### src/rtl/matrix_pkg.sv
// Shared types and constants for the matrix coprocessor read/write paths.
// Holds the sequencer state encoding and the matrix size codes.
package matrix_pkg;

    localparam int MAX_DIM = 5;
    localparam int MIN_DIM = 2;
    localparam int ADDR_W  = 5;

    // size_y code selecting a full-matrix result
    localparam logic [7:0] SIZE_FULL  = 8'd0;
    // byte count of a scalar result
    localparam logic [7:0] SCALAR_LEN = 8'd1;

    typedef enum logic [2:0] {
        ST_IDLE,
        ST_CALC,
        ST_HDR,
        ST_READ,
        ST_WAIT,
        ST_SEND,
        ST_DONE
    } state_t;

endpackage

### src/rtl/matrix_len_calc.sv
// Maps a matrix size code to its result length in bytes.
// Shared with the write path so both ends agree on lengths.
module matrix_len_calc #(
    parameter int MAX_DIM = matrix_pkg::MAX_DIM
) (
    input  logic [7:0] size_x,
    input  logic [7:0] size_y,
    output logic [7:0] len,
    output logic       legal
);
    import matrix_pkg::*;

    // square of size_x for a full result, one byte for a scalar
    always_comb begin
        legal = (size_x >= 8'(MIN_DIM)) && (size_x <= 8'(MAX_DIM));
        len   = 8'd0;
        if (legal) begin
            if (size_y == SIZE_FULL)
                len = 8'(size_x * size_x);
            else
                len = SCALAR_LEN;
        end
    end

endmodule

### src/rtl/matrix_read_data.sv
// Result read-out sequencer: result RAM -> byte stream to the UART TX path.
// Define MATRIX_READ_HEADER_EN to prefix the stream with a length byte.
module matrix_read_data #(
    parameter int MAX_DIM = matrix_pkg::MAX_DIM,
    parameter int ADDR_W  = matrix_pkg::ADDR_W
) (
    input  logic              i_clk,
    input  logic              reset,
    input  logic              i_start,
    input  logic [7:0]        size_x,
    input  logic [7:0]        size_y,
    output logic              o_rd_en,
    output logic [ADDR_W-1:0] o_rd_addr,
    input  logic [7:0]        i_rd_data,
    output logic [7:0]        o_tx_data,
    output logic              o_tx_valid,
    input  logic              i_tx_ready,
    output logic              o_busy,
    output logic              o_done,
    output logic              o_err,
    output logic [7:0]        mat_data_len
);
    import matrix_pkg::*;

    state_t     state;
    logic [7:0] idx;
    logic [7:0] calc_len;
    logic       calc_legal;

    matrix_len_calc #(
        .MAX_DIM (MAX_DIM)
    ) u_len (
        .size_x (size_x),
        .size_y (size_y),
        .len    (calc_len),
        .legal  (calc_legal)
    );

    // sequencer: all outputs are registered and change on state transitions
    always_ff @(posedge i_clk or negedge reset) begin
        if (!reset) begin
            state        <= ST_IDLE;
            idx          <= 8'd0;
            o_rd_en      <= 1'b0;
            o_rd_addr    <= '0;
            o_tx_data    <= 8'd0;
            o_tx_valid   <= 1'b0;
            o_busy       <= 1'b0;
            o_done       <= 1'b0;
            o_err        <= 1'b0;
            mat_data_len <= 8'd0;
        end else begin
            o_rd_en <= 1'b0;
            o_done  <= 1'b0;
            o_err   <= 1'b0;
            unique case (state)
                ST_IDLE: begin
                    if (i_start) begin
                        state        <= ST_CALC;
                        idx          <= 8'd0;
                        o_busy       <= 1'b1;
                        mat_data_len <= calc_len;
                        o_err        <= !calc_legal;
                    end
                end
                ST_CALC: begin
                    if (o_err) begin
                        state  <= ST_IDLE;
                        o_busy <= 1'b0;
                    end else begin
`ifdef MATRIX_READ_HEADER_EN
                        state      <= ST_HDR;
                        o_tx_data  <= mat_data_len;
                        o_tx_valid <= 1'b1;
`else
                        state     <= ST_READ;
                        o_rd_en   <= 1'b1;
                        o_rd_addr <= '0;
`endif
                    end
                end
`ifdef MATRIX_READ_HEADER_EN
                ST_HDR: begin
                    if (i_tx_ready) begin
                        state      <= ST_READ;
                        o_tx_valid <= 1'b0;
                        o_rd_en    <= 1'b1;
                        o_rd_addr  <= '0;
                    end
                end
`endif
                ST_READ: begin
                    state <= ST_WAIT;
                end
                ST_WAIT: begin
                    state      <= ST_SEND;
                    o_tx_data  <= i_rd_data;
                    o_tx_valid <= 1'b1;
                end
                ST_SEND: begin
                    if (i_tx_ready) begin
                        o_tx_valid <= 1'b0;
                        if ((idx + 8'd1) < mat_data_len) begin
                            state     <= ST_READ;
                            idx       <= idx + 8'd1;
                            o_rd_en   <= 1'b1;
                            o_rd_addr <= ADDR_W'(idx + 8'd1);
                        end else begin
                            state  <= ST_DONE;
                            o_done <= 1'b1;
                        end
                    end
                end
                ST_DONE: begin
                    state  <= ST_IDLE;
                    o_busy <= 1'b0;
                end
                default: begin
                    state  <= ST_IDLE;
                    o_busy <= 1'b0;
                end
            endcase
        end
    end

endmodule
### config.mk
export PLATFORM = asap7
export DESIGN_NAME = matrix_read_data
export DESIGN_NICKNAME = d
export VERILOG_FILES = /design/src/rtl/matrix_pkg.sv /design/src/rtl/matrix_len_calc.sv /design/src/rtl/matrix_read_data.sv
export SDC_FILE = /design/constraint.sdc
export NUM_CORES = 1
export LEC_CHECK = 0
export ABC_AREA = 1
export BUFFER_PORTS_ARGS = -buffer_cell BUFx4_ASAP7_75t_R
export CAP_MARGIN = 20
export CORE_AREA = 0.5 0.5 11.2 11.4
export CORNER = BC
export DETAILED_ROUTE_END_ITERATION = 8
export DIE_AREA = 0 0 11.7 11.9
export GPL_TIMING_DRIVEN = 0
export PLACE_DENSITY = 0.43
export SYNTH_ARGS = -nofsm -noshare
export SYNTH_HDL_FRONTEND = slang
export SYNTH_SLANG_ARGS = --single-unit
### constraint.sdc
# times in ps, capacitances in fF
create_clock -name i_clk -period 210 [get_ports i_clk]
set_input_delay 31.5 -clock i_clk [delete_from_list [all_inputs] [get_ports i_clk]]
set_output_delay 31.5 -clock i_clk [all_outputs]
set_load 5 [all_outputs]
==> results of run 1 <==
how the worst max path moves through the flow:
stage	start	to	slack, ps	cells after the start
after floorplan	idx[0]	idx[0]	-20	10
after global placement	idx[0]	idx[4]	-40	10
after detailed placement	idx[0]	idx[4]	-40	10
after CTS	idx[1]	o_rd_addr[0]	-22	10
after global routing	idx[0]	idx[4]	-29	9
final	idx[0]	idx[4]	-19	9
worst max-delay path, cell delays in order (launching register included):
cell,delay [ps]
DFFASRHQNx1,50
NOR2x2,21
NAND2x2,15
XOR2x2,31
OAI21x1,9
NOR2x1,14
NOR3x1,12
AOI21x1,23
NOR2x2,24
OAI21x1,13
cell type report:
type / count / area [µm²]
well taps: 80 / 2.33
multi-input cells: 120 / 12.6
tie cells: 37 / 1.62
repair buffers: 59 / 5.88
clock buffers: 7 / 0.758
inverters: 46 / 2.06
flip-flops and latches: 33 / 12.5
fillers: 590 / 76.6
clock inverters: 1 / 0.0729
plain buffers: 6 / 0.452
metrics by stage:
stage / util [%] / TNS, ps / cell area [µm²] / hold WS, ps / setup slack [ps]
6_report: 33.3 / -243 / 38.2 / -1.46 / -19.2
5_1_grt: 33.3 / -385 / 38.2 / 0.0702 / -28.7
4_1_cts: 33.3 / -279 / 38.2 / 1.51 / -21.8
3_5_place_dp: 31.8 / -513 / 36.5 / 38.7 / -40.4
3_3_place_gp: 31.8 / -499 / 36.5 / 38.5 / -39.7
2_1_floorplan: - / -220 / 29.2 / 14.6 / -20.2
flip-flops by register name (all words and copies together) (netlist names):
signal,cells
o_err,1
o_busy,1
o_tx_data,8
o_done,1
o_rd_addr,5
o_rd_en,1
state,3
idx,8
mat_data_len,4
o_tx_valid,1
kinds of logic after synthesis:
group / after synthesis
buffers and inverters: 52
XOR/XNOR: 3
AND/OR/NAND/NOR: 80
AO/OA/AOI/OAI: 37
other: 2
flip-flops: 33
metal layers:
metal	up-vias	GRT usage (%)	part of all wire (%)
M7	-	0	0
M6	0	0	0
M5	0	0.851	2.4
M4	25	1.71	7.0
M3	75	9.55	49
M2	1030	10.7	41
M1	799	-	-
cell usage after synthesis:
master,number,share of area [%]
BUFx2,5,1.3
NAND2x1,16,5.1
AOI21x1,6,2.5
NOR3x1,5,2.9
AND3x1,8,2.5
BUFx3,1,0.32
TIEHIx1,1,0.16
TIELOx1,1,0.16
DFFASRHQNx1,33,45
NAND2x2,2,1.1
OR4x1,3,1.1
NOR2x2,3,1.6
AO22x1,1,0.47
NAND3x1,4,2.3
OAI21x1,16,6.8
NOR2x1,31,9.8
AND2x2,6,1.9
INVx1,46,7.3
OA21x2,1,0.37
AND4x1,1,0.37
OAI22x1,2,1.1
AO21x1,11,3.5
OR5x1,1,0.42
XOR2x2,3,1.7
repair_timing:
item                                    CTS  global route
pin swaps                                15             8
endpoints found under the setup margin   17            17
setup buffers                            10             0
gates resized for setup                   1             1
report_power, final:
group | switching [mW] | leakage [nW] | internal [mW] | total [mW]
combinational | 0.385 | 14.8 | 0.272 | 0.657
clock | 0.0849 | 0.625 | 0.0868 | 0.172
sequential | 0.0569 | 3.52 | 0.301 | 0.358
total | 0.526 | 19.0 | 0.660 | 1.19
==> metrics.cfg, run 1 <==
[synth]
synth-compound-area-share_pct=14.7
synthesis.area_um2=27.6
ys_seq_elements=33
avgSynthCellArea_um2=0.133
synth_adder_area_share_pct=0
synth-simple-area-share_pct=29.1
synthXorXnorAreaFrac_pct=1.74
syn_inst=207
synth.distinct_cells=24
yosys_warnings=1
synth_comb_area_leader=simple AND/OR/NAND/NOR gates
yosysSeqAreaShare_pct=45.3

[floorplanning]
initial_utilization_pct=24.0
boundaryPins=54
coreArea_um2=115
num_rows=40
dieArea_um2=139
dieWidth_um=11.7
die_height_um=11.9

[sta]
tightest_slew_ps=70.0
rsz0062_at_grt=true
slew-limit-headroom_pct=78.1
finalCritPeriodShare_pct=109
worst_slack_ps=-19.2
finalHoldViolations=1
setup_viol=15
finalMaxSlewViolations=0
max_clock_freq_mhz=4360
min_period_ps=229
worst_clock_skew_ps=2.49
holdWs_ps=-1.46

[clock_network]
clkSinkCount=33
path_clk_slew_ps=16
clk_latency_ps=41
cts.path.max_buffers=2
cts_tree=done
cts_max_level=2
cts_hold_buf=0
root_buffer=BUFx4
cts_buffers=5

[setup_path]
crit_type=flip-flop to flip-flop
worstReg2RegEnd=idx[4]
cp-start-kind=flip-flop
crit_arrival_ps=257
r2r-start=idx[0]
cp_max_fo=7
reg2regPathDepth=9
cp_data_required_time_ps=238
reg2reg_slack_ps=-19
crit_path_end_kind=flip-flop

[place]
dp_hpwl_um=402
gp_congestion=0.499
port-buffer-count=49
place_inst=371

[routing]
antenna_left=0
viasPerCell=4.96
drt_iter0_drc=7
route.vias.total=1929
route.m3.wl_um=247
drt-m2-wl_um=207
wirelength_um=503
drt-pass1-iter-count=3
wl_m4_um=35
drc=0
wl_per_cell_um=1.29

[power]
vdd_drop_max_v=0.0109
power_density_nw_per_um2=31000
power_leakage_nw=19.0
power_mw=1.19

[run_status]
status=finished, violations left
violations=hold timing, setup timing

[finish]
final_cell_mix=BUFx4, INVx1, DFFASRHQNx1, TIEHIx1, NOR2x1
layout-drive-gt1-share_pct=29.4
layout_commonest_cell=BUFx4
antenna_cells=0
final_cells=389
fin_nets=336
area_growth_pct=38.4

[run]
maxCapViolations=0

[global_routing]
grtUsageTotal_pct=4.69
grt_pass1_wl_um=846
grt_pass1_vias=1882
grt_max_degree=34
grt.overflow.total=0

[min_path]
min_path_type=primary input to asynchronous set/reset pin

No activity file was read; power rests on OpenSTA's default activity.
==> run 2: changes to the inputs <==
--- a/config.mk
+++ b/config.mk
@@ -14,6 +14,7 @@
 export DIE_AREA = 0 0 11.7 11.9
 export GPL_TIMING_DRIVEN = 0
 export PLACE_DENSITY = 0.43
+export SETUP_SLACK_MARGIN = 50.0
 export SYNTH_ARGS = -nofsm -noshare
 export SYNTH_HDL_FRONTEND = slang
 export SYNTH_SLANG_ARGS = --single-unit
==> metrics.cfg, run 2 (same netlist as run 1, synthesis figures left out) <==
[clock_network]
root_buffer=BUFx4
clk_latency_ps=41  ; about the same
cts_tree=done
cts_max_level=2  ; unchanged
path_clk_slew_ps=16  ; about the same
cts.path.max_buffers=2  ; unchanged
cts_buffers=5  ; unchanged
clkSinkCount=33  ; unchanged

[finish]
final_cell_mix=BUFx4, INVx1, DFFASRHQNx1, TIEHIx1, NOR2x1
fin_nets=349  ; +3.9%
top_regs=idx: 8 flops, o_tx_data: 8 flops, o_rd_addr: 5 flops
layout-drive-gt1-share_pct=34.2  ; +4.7 points
antenna_cells=0  ; unchanged
layout_commonest_cell=BUFx4
area_growth_pct=45.5
finish.instance_area_um2=40.2  ; +5.1%
fillers=594  ; +0.68%

[sta]
finalHoldViolations=0  ; -1
finalCritPeriodShare_pct=112  ; +3.2 points
max_clock_freq_mhz=4240  ; -2.8%
worst_slack_ps=-26.0  ; -6.71 ps
slew-limit-headroom_pct=79.0  ; +0.93 points
worst_clock_skew_ps=2.16  ; -0.335 ps
min_period_ps=236  ; +6.71 ps
rsz0062_at_grt=true
setup_viol=17  ; +2
holdWs_ps=7.27  ; +8.73 ps
finalMaxSlewViolations=0  ; unchanged
tightest_slew_ps=67.1  ; -2.99 ps

[run_status]
status=finished, violations left
violations=setup timing

[setup_path]
cp-start-kind=flip-flop
slowest_delay_ps=53  ; +3 ps
path_cells=NOR2x2 > NAND2x2 > XOR2x2 > OAI21x1 > NOR2x1 > NOR3x1 > AOI21x1 > NOR2x2 > OAI21x1
cp_max_fo=7  ; unchanged
reg2reg_slack_ps=-26  ; -7 ps
crit_arrival_ps=263  ; +6 ps
cp_data_required_time_ps=237  ; about the same
crit_slowest_cell=DFFASRHQNx1
crit_type=flip-flop to flip-flop
critPathTopFamily=simple AND/OR/NAND/NOR gates
timing.critical_path.buf_inv=0  ; unchanged
crit_path_end_kind=flip-flop

[run]
maxCapViolations=0  ; unchanged

[global_routing]
grt_max_degree=34  ; unchanged
grt.overflow.total=0  ; unchanged
grt_pass1_vias=2021  ; +7.4%
grtUsageTotal_pct=5.06  ; +0.37 points
grt_pass1_wl_um=903  ; +6.7%

[power]
p_clk_share_pct=16.7  ; +2.2 points
vdd_drop_max_v=0.00914  ; -16%
swShare_pct=42.2  ; -2.1 points
power_density_nw_per_um2=32000  ; +3.2%
combPwrFrac_pct=55.4  ; about the same
cellInternalPower_uw=744  ; +13%
power_switching_uw=544  ; +3.4%
p_seq_share_pct=27.9  ; -2.3 points
power_leakage_nw=21.4  ; +13%

[place]
dp_hpwl_um=414  ; +2.9%
port-buffer-count=49  ; unchanged
placedInstanceArea_um2=36.6  ; +0.20%
gp_congestion=0.513  ; +2.7%

[floorplanning]
boundaryPins=54  ; unchanged
die_height_um=11.9  ; unchanged
dieArea_um2=139  ; unchanged
num_rows=40  ; unchanged
dieWidth_um=11.7  ; unchanged
initial_utilization_pct=24.0  ; unchanged
coreArea_um2=115  ; unchanged

[routing]
drt_iter0_drc=34  ; +27
antenna_left=0  ; unchanged
wirelength_um=534  ; +6.2%
drt-pass1-iter-count=3  ; unchanged
drc=0  ; unchanged
top_layer=M5
wl_per_cell_um=1.33  ; +2.7%
route.vias.total=2054  ; +6.5%
route.m3.wl_um=263  ; +6.5%
drt-m2-wl_um=216  ; +4.3%
viasPerCell=5.11  ; +3.0%
wl_m4_um=30  ; -14%

[min_path]
min_path_type=primary input to flip-flop

-- run 2: power groups by stage --
stage	Sequential (mW)	Combinational (mW)	Clock, mW
after floorplan	0.369	0.478	0
after CTS	0.362	0.691	0.219
after global routing	0.365	0.748	0.227
after detailed placement	0.376	0.631	0
after global placement	0.377	0.630	0
final	0.360	0.714	0.215
-- run 2: cell type report --
class	instances	area (µm²)	share of cell area, %
Tie cell	37	1.62	4.02
Tap cell	80	2.33	5.80
Inverter	46	2.10	5.22
Multi-Input combinational cell	120	12.9	32.0
Buffer	6	0.525	1.31
Sequential cell	33	12.5	31.1
Timing Repair Buffer	72	7.17	17.8
Clock buffer	8	1.09	2.72
-- run 2: worst reg2reg max path, stage by stage (launching register included) --
cell and delay [ps]:
DFFASRHQNx1 53, NOR2x2 23, NAND2x2 17, XOR2x2 31, OAI21x1 9, NOR2x1 14, NOR3x1 13, AOI21x1 22
NOR2x2 26, OAI21x1 15
-- run 2: final timing paths --
path                               from            to  cells past startpoint
max                              idx[0]        idx[4]                      9
min                        i_rd_data[0]  o_tx_data[0]                      2
max reg2reg                      idx[0]        idx[4]                      9
min reg2reg                o_rd_addr[0]  o_rd_addr[0]                      1
max in group asynchronous         reset        idx[2]                      2
min in group asynchronous         reset  o_tx_data[3]                      2
-- run 2: repair_timing --
action                                 4_1_cts  5_1_grt
setup buffers                               14        8
setup endpoints to repair                   27       25
pin swaps                                   13       11
hold buffers                                 0        1
resized for setup                           10        5
endpoints found under the hold margin        0        2
-- run 2: metal layers --
layer,global-route usage [%],vias up
M5,1.61,0
M3,10.2,87
M6,0,0
M4,1.94,37
M7,0,-
M2,11.0,1105
M1,-,825
-- run 2: stage by stage --
step / worst slack (ps) / instances / util, % / setup TNS, ps / power (mW)
after global routing: -37.5 / 402 / 35.0 / -504 / 1.34
after floorplan: -20.2 / 242 / - / -219 / 0.847
after global placement: -39.6 / 371 / 31.8 / -493 / 1.01
final: -26.0 / 402 / 35.0 / -320 / 1.29
after detailed placement: -40.7 / 371 / 31.8 / -508 / 1.01
after CTS: -35.6 / 393 / 34.1 / -472 / 1.27
==> run 3: changes to the inputs <==
--- a/config.mk
+++ b/config.mk
@@ -15,6 +15,7 @@
 export GPL_TIMING_DRIVEN = 0
 export PLACE_DENSITY = 0.43
 export SETUP_SLACK_MARGIN = 50.0
+export SKIP_CTS_REPAIR_TIMING = 1
 export SYNTH_ARGS = -nofsm -noshare
 export SYNTH_HDL_FRONTEND = slang
 export SYNTH_SLANG_ARGS = --single-unit
==> metrics.cfg, run 3 (same netlist as run 1, synthesis figures left out) <==
[sta]
finalMaxSlewViolations=0  ; unchanged
max_clock_freq_mhz=4100  ; -3.2%
finalCritPeriodShare_pct=116  ; +3.7 points
rsz0062_at_grt=true
setup_viol=17  ; unchanged
worst_slack_ps=-33.8  ; -7.79 ps
tightest_slew_ps=64.8  ; -2.29 ps
worst_clock_skew_ps=2.07  ; -0.0844 ps
min_period_ps=244  ; +7.79 ps
finalHoldViolations=0  ; unchanged
slew-limit-headroom_pct=79.8  ; +0.72 points

[floorplanning]
boundaryPins=54  ; unchanged
coreArea_um2=115  ; unchanged
num_rows=40  ; unchanged
dieWidth_um=11.7  ; unchanged
dieArea_um2=139  ; unchanged
initial_utilization_pct=24.0  ; unchanged
die_height_um=11.9  ; unchanged

[setup_path]
crit_path_end_kind=flip-flop
cp_max_fo=7  ; unchanged
cp-start-kind=flip-flop
crit_type=flip-flop to flip-flop
cp_data_required_time_ps=237  ; about the same
crit_arrival_ps=271  ; +8 ps

[routing]
wl_per_cell_um=1.33  ; about the same
viasPerCell=5.06  ; -1.0%
drt_iter0_drc=30  ; -12%
route.vias.total=2038  ; -0.78%
antenna_left=0  ; unchanged
drt-pass1-iter-count=3  ; unchanged
drc=0  ; unchanged
wirelength_um=535  ; +0.19%

[finish]
fin_nets=350  ; +0.29%
area_growth_pct=47.0
final_cell_mix=BUFx4, INVx1, DFFASRHQNx1, TIEHIx1, NOR2x1
fillers=609  ; +2.5%
layout_commonest_cell=BUFx4
final_core_util_pct=35.3  ; +0.34 points
layout-drive-gt1-share_pct=35.6  ; +1.4 points
top_regs=idx: 8 flops, o_tx_data: 8 flops, o_rd_addr: 5 flops
antenna_cells=0  ; unchanged

[clock_network]
cts.path.max_buffers=2  ; unchanged
path_clk_slew_ps=16  ; about the same
root_buffer=BUFx4
clkSinkCount=33  ; unchanged
cts_buffers=5  ; unchanged
cts_tree=done
clk_latency_ps=41  ; about the same
cts_max_level=2  ; unchanged

[place]
port-buffer-count=49  ; unchanged
dp_hpwl_um=414  ; unchanged
gp_congestion=0.513  ; unchanged

[run]
maxCapViolations=0  ; unchanged

[power]
combPwrFrac_pct=55.9  ; +0.5 points
p_clk_share_pct=16.2  ; -0.5 points
power_switching_uw=557  ; +2.4%
swShare_pct=42.0  ; -0.27 points
cellInternalPower_uw=771  ; +3.6%
power_density_nw_per_um2=32700  ; +2.1%
p_seq_share_pct=27.8  ; about the same
vdd_drop_max_v=0.00900  ; -1.5%
power_leakage_nw=21.5  ; +0.77%
power_mw=1.33  ; +3.1%

[min_path]
min_path_type=primary input to flip-flop

[global_routing]
grt_max_degree=34  ; unchanged
grt_pass1_wl_um=878  ; -2.8%
grt_pass1_vias=1966  ; -2.7%
grtUsageTotal_pct=4.91  ; -0.16 points
grt.overflow.total=0  ; unchanged

[run_status]
status=finished, violations left
violations=setup timing

-- run 3: changes by cell type in the layout (fill, tap and decap cells not counted) --
cell	change
NOR2x1	-2
NOR2x2	+2
AND2x2	-1
AND2x4	+1
AO22x1	-1
AO22x2	+1
BUFx6f	+1
NAND2x1	-1
NAND2x2	+1
-- run 3: path summary, 6_finish.rpt --
check                               end  cells after the start  slack [ps]    startpoint
max                              idx[4]                      9         -34        idx[0]
min                        o_tx_data[7]                      2           7  i_rd_data[7]
max reg2reg                      idx[4]                      9         -34        idx[0]
min reg2reg                o_rd_addr[0]                      1          39  o_rd_addr[0]
max in group asynchronous        idx[3]                      2         181         reset
min in group asynchronous  o_tx_data[7]                      2          11         reset
-- run 3: stage by stage --
stage               setup slack (ps)  cells  instance area [µm²]  setup TNS [ps]  hold slack, ps
CTS                            -42.8    379                 37.7            -540           0.586
finish                         -33.8    403                 40.6            -448            6.96
global route                   -43.8    403                 40.6            -619            5.27
detailed placement             -40.7    371                 36.6            -508            38.6
floorplan                      -20.2    242                 29.2            -219            14.6
global placement               -39.6    371                 36.6            -493            38.3
-- run 3: cell type report --
class	instances	area (µm²)	share of cell area (%)
sequential	33	12.5	30.8
timing repair buffer	73	7.32	18.0
inverter	46	2.10	5.17
tie	37	1.62	3.99
buffer	6	0.525	1.29
multi-input combinational	120	13.1	32.3
tap	80	2.33	5.75
clock buffer	8	1.09	2.69
-- run 3: metal layers --
layer	track usage (%)	vias up	wire (µm)
M7	0	-	0
M6	0	0	0
M5	1.61	0	25
M4	1.91	37	28
M3	9.82	76	267
M2	10.7	1098	214
M1	-	827	-
-- run 3: power by group through the flow --
stage	Clock, mW	Combinational (mW)	Sequential [mW]
floorplan	0	0.478	0.369
CTS	0.219	0.632	0.371
finish	0.216	0.743	0.370
global route	0.227	0.777	0.375
global placement	0	0.630	0.377
detailed placement	0	0.631	0.376
-- run 3: critical path, stage by stage (launching register included) --
cell,delay (ps)
DFFASRHQNx1,55
NOR2x2,24
NAND2x2,19
XOR2x2,32
INVx2,6
OAI21x1,13
NOR3x1,14
AOI21x1,24
NOR2x2,25
OAI21x1,14
